File: src/rtl/inst_mem_ctrl_pkg.sv
// ---------------------------------------------------------------------------
// inst_mem_ctrl_pkg
// Shared types and parameters for the instruction-memory boot controller.
//   addr_t        : byte address on the instruction memory port
//   inst_t        : one 32-bit instruction word
//   ldr_state_t   : boot loader FSM states
//   InstStartFrom : byte address of the first instruction word
//   InstSpace     : instruction region size in bytes
//   MaxWords      : number of words that fit in the region
//   len_ok()      : true when a requested load length fits the region
// ---------------------------------------------------------------------------
package inst_mem_ctrl_pkg;

  typedef logic [31:0] addr_t;
  typedef logic [31:0] inst_t;

  // Explicit encodings keep the state values stable for legacy tooling.
  typedef enum logic [2:0] {
    IDLE  = 3'd0,
    RECV  = 3'd1,
    WRITE = 3'd2,
    RUN   = 3'd3,
    ERR   = 3'd4
  } ldr_state_t;

  localparam addr_t       InstStartFrom = 32'h0000_0100;
  localparam int unsigned InstSpace     = 64;
  localparam int unsigned MaxWords      = InstSpace >> 2;

  // A zero-length load or one that would run past the region is rejected.
  function automatic logic len_ok(input logic [15:0] len);
    return (len != 16'd0) && (32'(len) <= MaxWords);
  endfunction

endpackage

File: src/rtl/inst_mem_ctrl_byte_packer.sv
// ---------------------------------------------------------------------------
// inst_mem_ctrl_byte_packer
// Assembles four bytes into a little-endian 32-bit word.
//   clk          : clock
//   rst          : synchronous active-low reset
//   i_clr        : restart assembly at byte 0 and clear the word
//   i_accept     : a byte is accepted this cycle
//   i_data       : byte value
//   o_word       : assembled word register
//   o_word_done  : the byte accepted this cycle completes the word
// ---------------------------------------------------------------------------
module inst_mem_ctrl_byte_packer
  import inst_mem_ctrl_pkg::*;
(
  input  logic       clk,
  input  logic       rst,
  input  logic       i_clr,
  input  logic       i_accept,
  input  logic [7:0] i_data,
  output inst_t      o_word,
  output logic       o_word_done
);

  logic [1:0] r_idx;
  inst_t      r_word;
  logic [3:0] w_lane_we;

  // One write enable per byte lane, selected by the running byte index.
  for (genvar gi = 0; gi < 4; gi++) begin : g_lane
    assign w_lane_we[gi] = i_accept & (r_idx == 2'(gi));
  end

  always_ff @(posedge clk) begin
    if (!rst) begin
      r_idx  <= 2'd0;
      r_word <= '0;
    end else if (i_clr) begin
      r_idx  <= 2'd0;
      r_word <= '0;
    end else begin
      if (i_accept) begin
        r_idx <= r_idx + 2'd1;
      end
      for (int li = 0; li < 4; li++) begin
        if (w_lane_we[li]) begin
          r_word[8*li +: 8] <= i_data;
        end
      end
    end
  end

  assign o_word      = r_word;
  assign o_word_done = w_lane_we[3];

endmodule

File: src/rtl/inst_mem_ctrl.sv
// ---------------------------------------------------------------------------
// inst_mem_ctrl
// Boot-time loader and port arbiter for the instruction memory. Receives a
// byte stream, packs little-endian words, writes them from InstStartFrom
// upward, then releases the core and hands the memory port to fetch.
//   clk, rst              : clock, synchronous active-low reset
//   boot_req, load_len    : start a load of load_len words
//   byte_valid/data/ready : programming byte handshake
//   fetch_req, fetch_addr : core instruction fetch
//   mem_cs/we/addr/wdata  : instruction memory single port
//   core_stall            : core must hold its PC
//   busy, done, err       : session in progress / completion pulse / reject
// ---------------------------------------------------------------------------
module inst_mem_ctrl
  import inst_mem_ctrl_pkg::*;
(
  input  logic        clk,
  input  logic        rst,
  input  logic        boot_req,
  input  logic [15:0] load_len,
  input  logic        byte_valid,
  input  logic [7:0]  byte_data,
  output logic        byte_ready,
  input  logic        fetch_req,
  input  addr_t       fetch_addr,
  output logic        mem_cs,
  output logic        mem_we,
  output addr_t       mem_addr,
  output inst_t       mem_wdata,
  output logic        core_stall,
  output logic        busy,
  output logic        done,
  output logic        err
);

  ldr_state_t  r_state;
  ldr_state_t  w_state_next;
  logic [15:0] r_len;
  logic [15:0] r_word_cnt;
  logic        r_done;

  logic        w_len_ok;
  logic        w_boot_idle;
  logic        w_start;
  logic        w_accept;
  logic        w_word_done;
  inst_t       w_word;
  logic [15:0] w_cnt_inc;

  assign w_len_ok    = len_ok(load_len);
  // boot_req is only honoured where no session is in flight.
  assign w_boot_idle = (r_state == IDLE) || (r_state == RUN) || (r_state == ERR);
  assign w_start     = w_boot_idle & boot_req & w_len_ok;
  assign w_accept    = byte_valid & (r_state == RECV);
  assign w_cnt_inc   = r_word_cnt + 16'd1;

  inst_mem_ctrl_byte_packer u_packer (
    .clk         (clk),
    .rst         (rst),
    .i_clr       (w_start),
    .i_accept    (w_accept),
    .i_data      (byte_data),
    .o_word      (w_word),
    .o_word_done (w_word_done)
  );

  always_comb begin
    w_state_next = r_state;
    case (r_state)
      IDLE, RUN, ERR: begin
        if (boot_req) begin
          w_state_next = w_len_ok ? RECV : ERR;
        end
      end
      RECV: begin
        if (w_word_done) begin
          w_state_next = WRITE;
        end
      end
      WRITE: begin
        w_state_next = (w_cnt_inc == r_len) ? RUN : RECV;
      end
      default: w_state_next = IDLE;
    endcase
  end

  always_ff @(posedge clk) begin
    if (!rst) begin
      r_state    <= IDLE;
      r_len      <= 16'd0;
      r_word_cnt <= 16'd0;
      r_done     <= 1'b0;
    end else begin
      r_state <= w_state_next;
      if (w_start) begin
        r_len      <= load_len;
        r_word_cnt <= 16'd0;
      end else if (r_state == WRITE) begin
        r_word_cnt <= w_cnt_inc;
      end
      // done is high only on the first RUN cycle following the last write.
      r_done <= (r_state == WRITE) && (w_state_next == RUN);
    end
  end

  // Port ownership and status are decoded from the registered state; the
  // only input-driven outputs are the fetch pass-through signals in RUN.
  always_comb begin
    byte_ready = 1'b0;
    mem_cs     = 1'b0;
    mem_we     = 1'b0;
    mem_addr   = '0;
    mem_wdata  = '0;
    core_stall = 1'b1;
    busy       = 1'b0;
    err        = 1'b0;
    case (r_state)
      RECV: begin
        byte_ready = 1'b1;
        busy       = 1'b1;
      end
      WRITE: begin
        mem_cs    = 1'b1;
        mem_we    = 1'b1;
        mem_addr  = InstStartFrom + 32'({r_word_cnt, 2'b00});
        mem_wdata = w_word;
        busy      = 1'b1;
      end
      RUN: begin
        core_stall = 1'b0;
        mem_cs     = fetch_req;
        mem_addr   = fetch_addr;
      end
      ERR: begin
        err = 1'b1;
      end
      default: ;
    endcase
  end

  assign done = r_done;

endmodule

File: config.mk
export PLATFORM = asap7
export DESIGN_NAME = inst_mem_ctrl
export DESIGN_NICKNAME = d
export VERILOG_FILES = /design/src/rtl/inst_mem_ctrl_pkg.sv /design/src/rtl/inst_mem_ctrl_byte_packer.sv /design/src/rtl/inst_mem_ctrl.sv
export SDC_FILE = /design/constraint.sdc
export NUM_CORES = 1
export LEC_CHECK = 0
export BUFFER_PORTS_ARGS = -buffer_cell BUFx2_ASAP7_75t_R
export CORE_MARGIN = 1
export CORE_UTILIZATION = 25
export CORNER = BC
export DETAILED_ROUTE_END_ITERATION = 8
export PLACE_DENSITY_LB_ADDON = 0.3
export SETUP_SLACK_MARGIN = 30.0
export SYNTH_ARGS = -nofsm -noshare
export SYNTH_HDL_FRONTEND = slang
export SYNTH_HIERARCHICAL = 1
export SYNTH_MINIMUM_KEEP_SIZE = 0
export SYNTH_SLANG_ARGS = --single-unit
File: constraint.sdc
# times in ps, capacitances in fF
create_clock -name clk -period 640 [get_ports clk]
set_input_delay 128 -clock clk [delete_from_list [all_inputs] [get_ports clk]]
set_output_delay 128 -clock clk [all_outputs]
set_load 1 [all_outputs]
==> summary.txt, run 1 <==
Drt
  – DRC: 0
  – Vias: ~4600
  – Final ANT Viol Nets: 0
  – Final wirelength: roughly 1400 µm
  – DR WL/cell: 2.02 µm
  – DR vias/cell: about 6.4
  – Iter 0 DRT Violations: 85
  – Pre-antenna DRT Iters: 4

Die
  – Die ar.: around 310 µm²
  – IO Count: around 130
  – Chip height: between 15 and 20 µm
  – Starting Density: roughly 26%
  – Core area: about 240 µm²
  – Overall die width: about 18 µm
  – FP Rows: 57

Placement
  – DP HPWL: about 1100 µm
  – Placed cells: between 600 and 700
  – Port bufs: ~130
  – GP Congestion: ~0.54

Power
  – Pwr/cell area: between 4000 and 5000 nW/µm²
  – Logic gate share of total power: under 10%
  – Clock power share: ~49%
  – Sw Ratio: between 20% and 30%
  – Flop pwr share: a little under half
  – Pleak: between 40 and 50 nW
  – Internal: 275 µW
  – Tot Pwr: 351 µW
  – Worst VDD drop: roughly 2.1 mV
  – Switching pwr: between 70 and 80 µW

Final layout
  – Final Non-Filler Cells: between 700 and 800
  – Fillcell total: around 1100
  – Multi-input logic area: approximately 35 µm²
  – Fin nets: roughly 650
  – Share of cells above drive strength 1: 49.7%
  – Seq. cell area: 20.4 µm²
  – Area grow syn2layout: 19.9%
  – Ant. Diodes: 0

Synth
  – Mapped cell area: 61.6 µm²
  – Synthesized flop and latch total: 70
  – Yosys warns: 33
  – Post-Syn Nets: between 500 and 600
  – Synth unique cells: 41
  – Seq/Total Area, Yosys: between 30 and 40%
  – Post-Syn Instances: ~480
  – Mean post-synth cell area: about 0.13 µm²

Timing
  – Slew @ Worst Pin: between 150 and 200 ps
  – Setup TNS: 0 ps
  – Fmax achieved: approximately 2100 MHz
  – Final period demand of the worst path: 476 ps
  – Final Cycle Share: 74.3%
  – Count of final hold-check violations: 0
  – Slew HR: ~50%
  – Final setup violation count: 0
  – RSZ-0062 raised after global routing: no
  – Final hold slack: 39.1 ps
  – Slew Viols, Final: 0
  – Layout Skew: 2.66 ps

Flow run
  – Max_cap viols: 0

Run status
  – Outcome: completed

Clock tree
  – CTS tree: built
  – Clock latency on the worst-skew pair: 48 ps
  – Root Driver: BUFx4
  – Setup Buffers After CTS: 0
  – Sink Count: 70
  – # resized after CTS: 0
  – Hold buffers post-CTS: 0
  – Worst-path clk slew: roughly 19 ps
  – Clock Path Buffers: 2
  – Clock buffers created by TritonCTS: 9
  – H-tree Lvls: 3

Worst setup path
  – Startpoint Class: flip-flop
  – Worst-path fanout max: 42
  – R2R Setup Slk: 259 ps
  – Sequence of cells on the critical path: INVx1, OR3x1, INVx1, BUFx3, AND2x2, BUFx2
  – Worst path max stage delay: 60 ps
  – Worst setup path category: reg -> out
  – Worst Setup End Kind: primary output
  – Worst Path Arrival: between 300 and 400 ps
  – Critical Path Slowest Stage Cell: INVx1
  – CP required: 512 ps
  – Worst path most repeated cell: INVx1

GRT
  – Largest net degree at the start of global routing: 43
  – Gr usage total: approximately 5.5%
  – First-pass GRT wire length: between 2000 and 2500 µm
  – Vias in the first global route: 4411
  – GR Overflow Total: 0

Hold path
  – Hold Path Class: reg -> reg
==> cell families (layout without fill, tap and decap cells) <==
group | after synthesis | count (layout) | synth area share [%]
DFF | 70 | 70 | 33.1
buffers and inverters | 96 | 209 | 9.84
and+or+nand+nor | 196 | 196 | 30.0
xor gates and xnor gates | 34 | 34 | 8.89
AOI/OAI and AO/OA | 88 | 88 | 18.2
==> per-stage QoR <==
step / utilization (%) / cell area [µm²] / worst slack [ps]
finish: 30.7 / 73.9 / 164
global route: 30.7 / 73.9 / 149
floorplan: - / 61.6 / 292
detailed placement: 29.6 / 71.3 / 222
global placement: 29.6 / 71.3 / 229
CTS: 30.7 / 73.9 / 167
==> cells in the mapped netlist <==
master | number | area, µm²
DFFHQNx1 | 70 | 20.4
INVx1 | 59 | 2.58
AND2x2 | 58 | 5.07
OA211x2 | 35 | 4.08
NAND2x1 | 27 | 2.36
XNOR2x2 | 24 | 3.85
AND3x1 | 23 | 2.01
BUFx2 | 23 | 1.68
OR3x1 | 23 | 2.01
NOR2x1 | 21 | 1.84
OR4x1 | 20 | 2.04
AO22x1 | 11 | 1.44
AOI221x1 | 9 | 1.84
AO32x1 | 8 | 0.933
XOR2x2 | 8 | 1.28
BUFx6f | 7 | 1.02
OA21x2 | 7 | 0.714
AO21x1 | 5 | 0.437
OAI21x1 | 5 | 0.583
OR2x2 | 5 | 0.437
OR5x1 | 5 | 0.583
AOI21x1 | 4 | 0.467
NOR3x1 | 4 | 0.642
BUFx3 | 3 | 0.262
AND5x1 | 2 | 0.233
OR3x2 | 2 | 0.204
XNOR2x1 | 2 | 0.350
AND2x4 | 1 | 0.146
AND3x4 | 1 | 0.204
AND4x1 | 1 | 0.102
AO22x2 | 1 | 0.146
AOI211x1 | 1 | 0.175
BUFx12f | 1 | 0.262
BUFx4f | 1 | 0.117
INVx2 | 1 | 0.0583
INVx4 | 1 | 0.0875
NAND2x2 | 1 | 0.146
NAND3x2 | 1 | 0.292
NOR2x2 | 1 | 0.146
OA222x2 | 1 | 0.175
OA31x2 | 1 | 0.219
==> routing by layer <==
layer	vias up	track usage [%]	share of wire (%)	wire, µm
M7	-	0	0	0
M6	0	0	0	0
M5	0	2.14	5.5	79
M4	86	2.20	7.5	107
M3	246	10.4	46	658
M2	2382	12.2	41	589
M1	1861	-	-	-
==> final timing paths <==
kind	from	end	depth (start not counted)
min reg2reg	r_len[15]$_SDFFE_PN0P_	r_len[15]$_SDFFE_PN0P_	1
min	r_len[15]$_SDFFE_PN0P_	r_len[15]$_SDFFE_PN0P_	1
max reg2reg	r_state[1]$_SDFF_PN0_	u_packer/o_word[16]$_SDFFE_PP0P_	8
max	r_state[0]$_SDFF_PN0_	mem_wdata[29]	6
==> power by group through the flow <==
stage	Sequential, mW	Clock, mW	Combinational (mW)
floorplan	0.171	0	0.00483
global placement	0.171	0	0.0153
detailed placement	0.171	0	0.0154
CTS	0.164	0.174	0.0154
global route	0.164	0.179	0.0160
finish	0.164	0.171	0.0153
==> sequential cells by signal, indices dropped and copies added, names as in the netlist <==
register	flops
done	1
u_packer/o_word	32
r_state	3
r_len	16
r_word_cnt	16
u_packer/r_idx	2
==> worst max-delay path, delay by kind of cell (launching register included) <==
kind,cells,cell delay [ps]
buffers and inverters,4,135
flip-flops,1,56
AND/OR/NAND/NOR,2,83
==> layout make-up <==
type / count / share of cell area (%)
Clock inverter: 3 / 0.395
Timing Repair Buffer: 132 / 13.0
Inverter: 61 / 3.69
Sequential cell: 70 / 27.6
Clock buffer: 13 / 3.18
Tap cell: 114 / 4.50
Multi-Input combinational cell: 318 / 47.6
==> cell usage in the layout, fill, tap and decap left out, types with 4 or more instances in the layout <==
| cell type | count |
|---|---|
| BUFx2 | 131 |
| DFFHQNx1 | 70 |
| INVx1 | 59 |
| AND2x2 | 58 |
| OA211x2 | 35 |
| NAND2x1 | 27 |
| XNOR2x2 | 24 |
| AND3x1 | 23 |
| OR3x1 | 23 |
| NOR2x1 | 21 |
| OR4x1 | 20 |
| AO22x1 | 11 |
| AOI221x1 | 9 |
| BUFx4 | 9 |
| AO32x1 | 8 |
| XOR2x2 | 8 |
| OA21x2 | 7 |
| OR5x1 | 5 |
| OR2x2 | 5 |
| AO21x1 | 5 |
| OAI21x1 | 5 |
| AOI21x1 | 4 |
| NOR3x1 | 4 |
(Power assumes the default switching activity.)
==> run 2: changes to the inputs <==
==> constraint.sdc (replaced) <==
# times in ps, capacitances in fF
create_clock -name clk -period 460 [get_ports clk]
set_input_delay 92 -clock clk [delete_from_list [all_inputs] [get_ports clk]]
set_output_delay 92 -clock clk [all_outputs]
set_load 1 [all_outputs]
==> run 2 against run 1 <==
Count of clock-buffer cells in the layout grew 1. Global-route usage grew 0.14 points. Clock skew grew 0.20 ps. Wire length grew 3.4%. Worst hold slack lost 0.50 ps. Critical path depth is the same. Highest routed layer unchanged.
==> summary.txt, run 2 (same netlist as run 1, synthesis figures left out) <==
Run status
  – Outcome: completed

Die
  – FP Rows: 57 (unchanged)
  – IO Count: 132 (unchanged)
  – Chip height: 17.7 µm (unchanged)
  – Starting Density: 25.6% (unchanged)
  – Core area: 241 µm² (unchanged)
  – Overall die width: 17.7 µm (unchanged)
  – Die ar.: 313 µm² (unchanged)

Clock tree
  – Hold buffers post-CTS: 0 (unchanged)
  – Setup Buffers After CTS: 0 (unchanged)
  – Sink Count: 70 (unchanged)
  – Clock buffers created by TritonCTS: 9 (unchanged)
  – Clock Path Buffers: 2 (unchanged)
  – Clock latency on the worst-skew pair: 48 ps (about the same)
  – H-tree Lvls: 3 (unchanged)
  – CTS tree: built
  – # resized after CTS: 0 (unchanged)
  – Root Driver: BUFx4
  – Worst-path clk slew: 18 ps (about the same)

Worst setup path
  – CP required: 368 ps (-144 ps)
  – Critical Path Slowest Stage Cell: DFFHQNx1
  – Worst reg2reg path startpoint: r_state[0]$_SDFF_PN0_
  – R2R Setup Slk: 146 ps (-114 ps)
  – Worst Path Arrival: 283 ps (-65 ps)
  – Worst setup path category: reg -> out
  – FF-to-FF End: u_packer/o_word[16]$_SDFFE_PP0P_
  – Worst path max stage delay: 66 ps (+6 ps)
  – Crit path launch: r_word_cnt[6]$_SDFFE_PP0P_
  – Worst-path fanout max: 12 (-71%)
  – R2R cell count: 8 (unchanged)
  – Sequence of cells on the critical path: OR5x1, NOR3x1, AND3x1, XNOR2x2, AO22x1, BUFx2
  – Worst Setup End Kind: primary output
  – Startpoint Class: flip-flop

Drt
  – Routed length on M2: 586 µm (-0.51%)
  – Iter 0 DRT Violations: 95 (+12%)
  – M4 wire len: 111 µm (+3.7%)
  – Pre-antenna DRT Iters: 3 (-1)
  – DRC: 0 (unchanged)
  – Vias: 4659 (+1.8%)
  – DR vias/cell: 6.53 (+1.6%)
  – Final wirelength: 1480 µm (+3.4%)
  – Final ANT Viol Nets: 0 (unchanged)
  – DR WL/cell: 2.08 µm (+3.1%)
  – WL M3: 703 µm (+6.8%)

Hold path
  – WHS Path Cells: 1 (unchanged)
  – Hold_sp: r_len[15]$_SDFFE_PN0P_
  – Worst Hold Endpoint: r_len[15]$_SDFFE_PN0P_
  – Hold Path Class: reg -> reg

Power
  – Sw Ratio: 21.5% (-0.24 points)
  – Switching pwr: 100 µW (+32%)
  – Clock power share: 46.4% (-2.4 points)
  – Pwr/cell area: 6330 nW/µm² (+33%)
  – Pleak: 48.2 nW (-0.14%)
  – Flop pwr share: 49.0% (+2.2 points)
  – Worst VDD drop: 2.08 mV (-1.8%)
  – Internal: 367 µW (+33%)
  – Logic gate share of total power: 4.6% (+0.2 points)

Timing
  – Slew Viols, Final: 0 (unchanged)
  – Final hold slack: 38.6 ps (-0.499 ps)
  – Count of final hold-check violations: 0 (unchanged)
  – Fmax achieved: roughly 2700 MHz
  – Final setup violation count: 0 (unchanged)
  – Setup TNS: 0 ps (unchanged)
  – RSZ-0062 raised after global routing: no
  – Final Cycle Share: 81.5%
  – Layout Skew: 2.86 ps (+0.198 ps)
  – Slew HR: 48.5% (-2.0 points)
  – Final period demand of the worst path: approximately 380 ps
  – Slew @ Worst Pin: 165 ps (+6.36 ps)
  – Final WS setup: 85.0 ps (-79.5 ps)

Final layout
  – Fin nets: 655 (+0.31%)
  – Seq. cell area: 20.4 µm² (unchanged)
  – Number of flip-flops in the largest register: 32 (unchanged)
  – Multi-input logic area: 35.2 µm² (unchanged)
  – Ant. Diodes: 0 (unchanged)
  – Fillcell total: 1124 (-0.62%)
  – Share of cells above drive strength 1: 49.9% (+0.17 points)
  – Area grow syn2layout: 19.7%
  – Commonest non-fill, non-tap cells in the layout: 131 x BUFx2, 70 x DFFHQNx1, 59 x INVx1, 58 x AND2x2, 35 x OA211x2
  – Most common cell after layout, fill and taps aside: BUFx2

Placement
  – DP HPWL: 1120 µm (+1.5%)
  – Port bufs: 131 (unchanged)
  – Worst slack at placement: 137 ps (-84.6 ps)
  – GP Congestion: 0.545 (+1.3%)

GRT
  – GR Overflow Total: 0 (unchanged)
  – First-pass GRT wire length: 2270 µm (+2.0%)
  – Largest net degree at the start of global routing: 36 (-16%)
  – Gr usage total: 5.62% (+0.14 points)
  – Vias in the first global route: 4477 (+1.5%)

Flow run
  – Max_cap viols: 0 (unchanged)
## run 2: cell count changes in the layout (fill, tap and decap cells not counted)
| cell | before | now |
|---|---|---|
| BUFx24 | 3 | 1 |
| INVx6 | 1 | 0 |
| BUFx12 | 0 | 3 |
| BUFx3 | 1 | 3 |
## run 2: metrics by stage
stage,area [µm²],util (%),instances,power (mW)
after CTS,73.8,30.6,713,0.470
after floorplan,61.6,-,484,0.244
after detailed placement,71.4,29.6,697,0.259
final,73.8,30.6,713,0.467
after global placement,71.4,29.6,697,0.259
after global routing,73.8,30.6,713,0.477
## run 2: final cells by class
class / count / area share [%]
inverter: 61 / 3.69
clock inverter: 2 / 0.237
tap: 114 / 4.51
clock buffer: 14 / 2.94
timing repair buffer: 134 / 13.3
multi-input combinational: 318 / 47.7
sequential: 70 / 27.7
## run 2: how the worst max path moves through the flow
stage / cells after the start / to / slack [ps]
floorplan: 10 / u_packer/o_word[22]$_SDFFE_PP0P_ / 148
global placement: 6 / mem_addr[17] / 139
detailed placement: 6 / mem_addr[17] / 137
CTS: 6 / mem_addr[17] / 82
global route: 6 / mem_wdata[24] / 70
finish: 6 / mem_addr[17] / 85
## run 2: power by group through the flow
stage          registers [mW]  clock network [mW]  logic (mW)
2_1_floorplan           0.238                   0     0.00670
3_3_place_gp            0.238                   0      0.0213
3_5_place_dp            0.238                   0      0.0215
4_1_cts                 0.229               0.220      0.0216
5_1_grt                 0.228               0.226      0.0224
6_report                0.229               0.217      0.0213
## run 2: worst max-delay path: cells and delay by family (launching register included)
| family | cells | cell delay, ps |
|---|---|---|
| buffers and inverters | 1 | 15 |
| xor gates and xnor gates | 1 | 26 |
| and+or+nand+nor | 3 | 108 |
| DFF | 1 | 66 |
| AOI/OAI and AO/OA | 1 | 18 |
## run 2: routing by layer
layer	share of wire [%]	vias up	global-route usage, %
M7	0	-	0
M6	0	0	0
M5	5.5	0	2.19
M4	7.5	87	2.25
M3	47	257	11.1
M2	39	2448	12.0
M1	-	1867	-
==> run 3: changes to the inputs <==
==> constraint.sdc (replaced) <==
# times in ps, capacitances in fF
create_clock -name clk -period 319 [get_ports clk]
set_input_delay 63.8 -clock clk [delete_from_list [all_inputs] [get_ports clk]]
set_output_delay 63.8 -clock clk [all_outputs]
set_load 1 [all_outputs]
==> run 3 against run 2 <==
Cell count is 2.7% higher. Core utilization grew 1.1 points. Total power is 58% higher. Setup slack worse by 61 ps. Clock skew is 0.061 ps higher. Global-route usage up 0.16 points. Sequential power is 44% higher. Critical endpoint unchanged.
==> summary.txt, run 3 (same netlist as run 1, synthesis figures left out) <==
Timing
  – Slew Viols, Final: 0 (unchanged)
  – Setup TNS: 0 ps (unchanged)
  – Layout Skew: 2.92 ps (+0.0611 ps)
  – Final Cycle Share: around 90%
  – Count of final hold-check violations: 0 (unchanged)
  – Final period demand of the worst path: between 200 and 300 ps
  – Final setup violation count: 0 (unchanged)
  – Fmax achieved: 3390 MHz
  – Slew @ Worst Pin: 89.2 ps (-75.8 ps)
  – Slew HR: 72.1% (+24 points)
  – RSZ-0062 raised after global routing: yes

Placement
  – GP Congestion: 0.550 (+0.84%)
  – Placed cells: 706 (+1.3%)
  – Port bufs: 131 (unchanged)
  – DP HPWL: 1170 µm (+3.9%)

Worst setup path
  – Worst Path Arrival: 231 ps (-52 ps)
  – Worst reg2reg path startpoint: r_word_cnt[0]$_SDFFE_PP0P_
  – R2R Setup Slk: 51 ps (-94 ps)
  – FF-to-FF End: r_state[1]$_SDFF_PN0_
  – R2R cell count: 7 (-1)
  – Startpoint Class: flip-flop
  – CP required: 255 ps (-113 ps)
  – Worst Setup End Kind: primary output
  – Worst-path fanout max: 4 (-8)
  – Worst setup path category: reg -> out

Die
  – FP Rows: 57 (unchanged)
  – Starting Density: 25.6% (unchanged)
  – Core area: 241 µm² (unchanged)
  – Overall die width: 17.7 µm (unchanged)
  – Die ar.: 313 µm² (unchanged)
  – Chip height: 17.7 µm (unchanged)
  – IO Count: 132 (unchanged)

Clock tree
  – Sink Count: 70 (unchanged)
  – Root Driver: BUFx4
  – Clock latency on the worst-skew pair: 48 ps (about the same)
  – Worst-path clk slew: 19 ps (about the same)
  – H-tree Lvls: 3 (unchanged)
  – Clock buffers created by TritonCTS: 9 (unchanged)
  – CTS tree: built
  – Clock Path Buffers: 2 (unchanged)
  – Hold buffers post-CTS: 0 (unchanged)

Final layout
  – Most common cell after layout, fill and taps aside: BUFx2
  – Ant. Diodes: 0 (unchanged)
  – Share of cells above drive strength 1: 52.6% (+2.7 points)
  – Area grow syn2layout: 24.2%
  – Fin nets: 674 (+2.9%)
  – Number of flip-flops in the largest register: 32 (unchanged)
  – Commonest non-fill, non-tap cells in the layout: 130 x BUFx2, 67 x DFFHQNx1, 58 x INVx1, 58 x AND2x2, 35 x OA211x2
  – Final Non-Filler Cells: 732 (+2.7%)

GRT
  – GR Overflow Total: 0 (unchanged)
  – Gr usage total: 5.78% (+0.16 points)
  – Vias in the first global route: 4687 (+4.7%)
  – Largest net degree at the start of global routing: 35 (-2.8%)
  – First-pass GRT wire length: 2360 µm (+3.8%)

Drt
  – DR WL/cell: 2.07 µm (-0.69%)
  – Pre-antenna DRT Iters: 3 (unchanged)
  – Final ANT Viol Nets: 0 (unchanged)
  – DRC: 0 (unchanged)
  – Vias: 4791 (+2.8%)
  – Final wirelength: 1510 µm (+2.0%)
  – DR vias/cell: 6.55 (+0.16%)
  – Iter 0 DRT Violations: 139 (+46%)

Hold path
  – Worst Hold Endpoint: r_len[1]$_SDFFE_PN0P_
  – Hold Path Class: in -> reg
  – Hold_sp: load_len[1]
  – WHS Path Cells: 2 (+1)

Power
  – Worst VDD drop: 2.84 mV (+37%)
  – Pwr/cell area: 9630 nW/µm² (+52%)
  – Pleak: 52.2 nW (+8.4%)

Run status
  – Outcome: completed

Flow run
  – Max_cap viols: 0 (unchanged)
[run 3: metrics by stage]
stage / setup WS [ps] / hold WS [ps] / utilization (%) / cell area (µm²) / total power, mW
floorplan: 34.9 / 37.5 / - / 61.6 / 0.352
global placement: 49.2 / 39.5 / 30.0 / 72.2 / 0.374
detailed placement: 45.0 / 39.0 / 30.0 / 72.2 / 0.374
CTS: 23.1 / 33.5 / 31.6 / 76.1 / 0.741
global route: 18.4 / 32.1 / 31.8 / 76.6 / 0.752
finish: 24.3 / 35.9 / 31.8 / 76.6 / 0.737
[run 3: worst max-delay path, cell delays in order (launching register included)]
cell and delay, ps:
DFFHQNx1 41, OR5x2 49, NOR3x2 13, AND3x4 23
XNOR2x2 25, AO22x1 18, BUFx3 13
[run 3: worst max path at each step]
stage | endpoint | from | cells past startpoint | slack (ps)
2_1_floorplan | u_packer/o_word[22]$_SDFFE_PP0P_ | load_len[8] | 10 | 35
3_3_place_gp | r_state[1]$_SDFF_PN0_ | r_word_cnt[3]$_SDFFE_PP0P_ | 7 | 49
3_5_place_dp | r_state[0]$_SDFF_PN0_ | r_state[0]$_SDFF_PN0_ | 10 | 45
4_1_cts | mem_addr[17] | r_word_cnt[10]$_SDFFE_PP0P_ | 6 | 23
5_1_grt | mem_addr[17] | r_word_cnt[9]$_SDFFE_PP0P_ | 6 | 18
6_report | mem_addr[17] | r_word_cnt[9]$_SDFFE_PP0P_ | 6 | 24
[run 3: layer usage]
metal	vias to the layer above	wire length [µm]	global-route usage [%]
M7	-	0	0
M3	310	699	11.2
M5	0	79	2.15
M2	2496	606	12.6
M1	1904	-	-
M6	0	0	0
M4	81	127	2.33
[run 3: report_power, final]
group,switching (mW),total (mW),internal [mW]
sequential,0.000228,0.329,0.329
combinational,0.0156,0.0326,0.0169
clock,0.136,0.375,0.239
total,0.152,0.737,0.585
[run 3: what timing repair did]
action | 4_1_cts | 5_1_grt
endpoints found under the setup margin | 65 | 36
resized for setup | 10 | 6
setup buffers | 8 | 2
pin swaps | 2 | 4
[run 3: layout make-up]
type	instances	area [µm²]
Clock inverter	2	0.219
Sequential cell	70	20.5
Tap cell	114	3.32
Inverter	61	2.74
Timing Repair Buffer	153	11.7
Clock buffer	14	2.70
Multi-Input combinational cell	318	35.4
Fill cell	1139	164
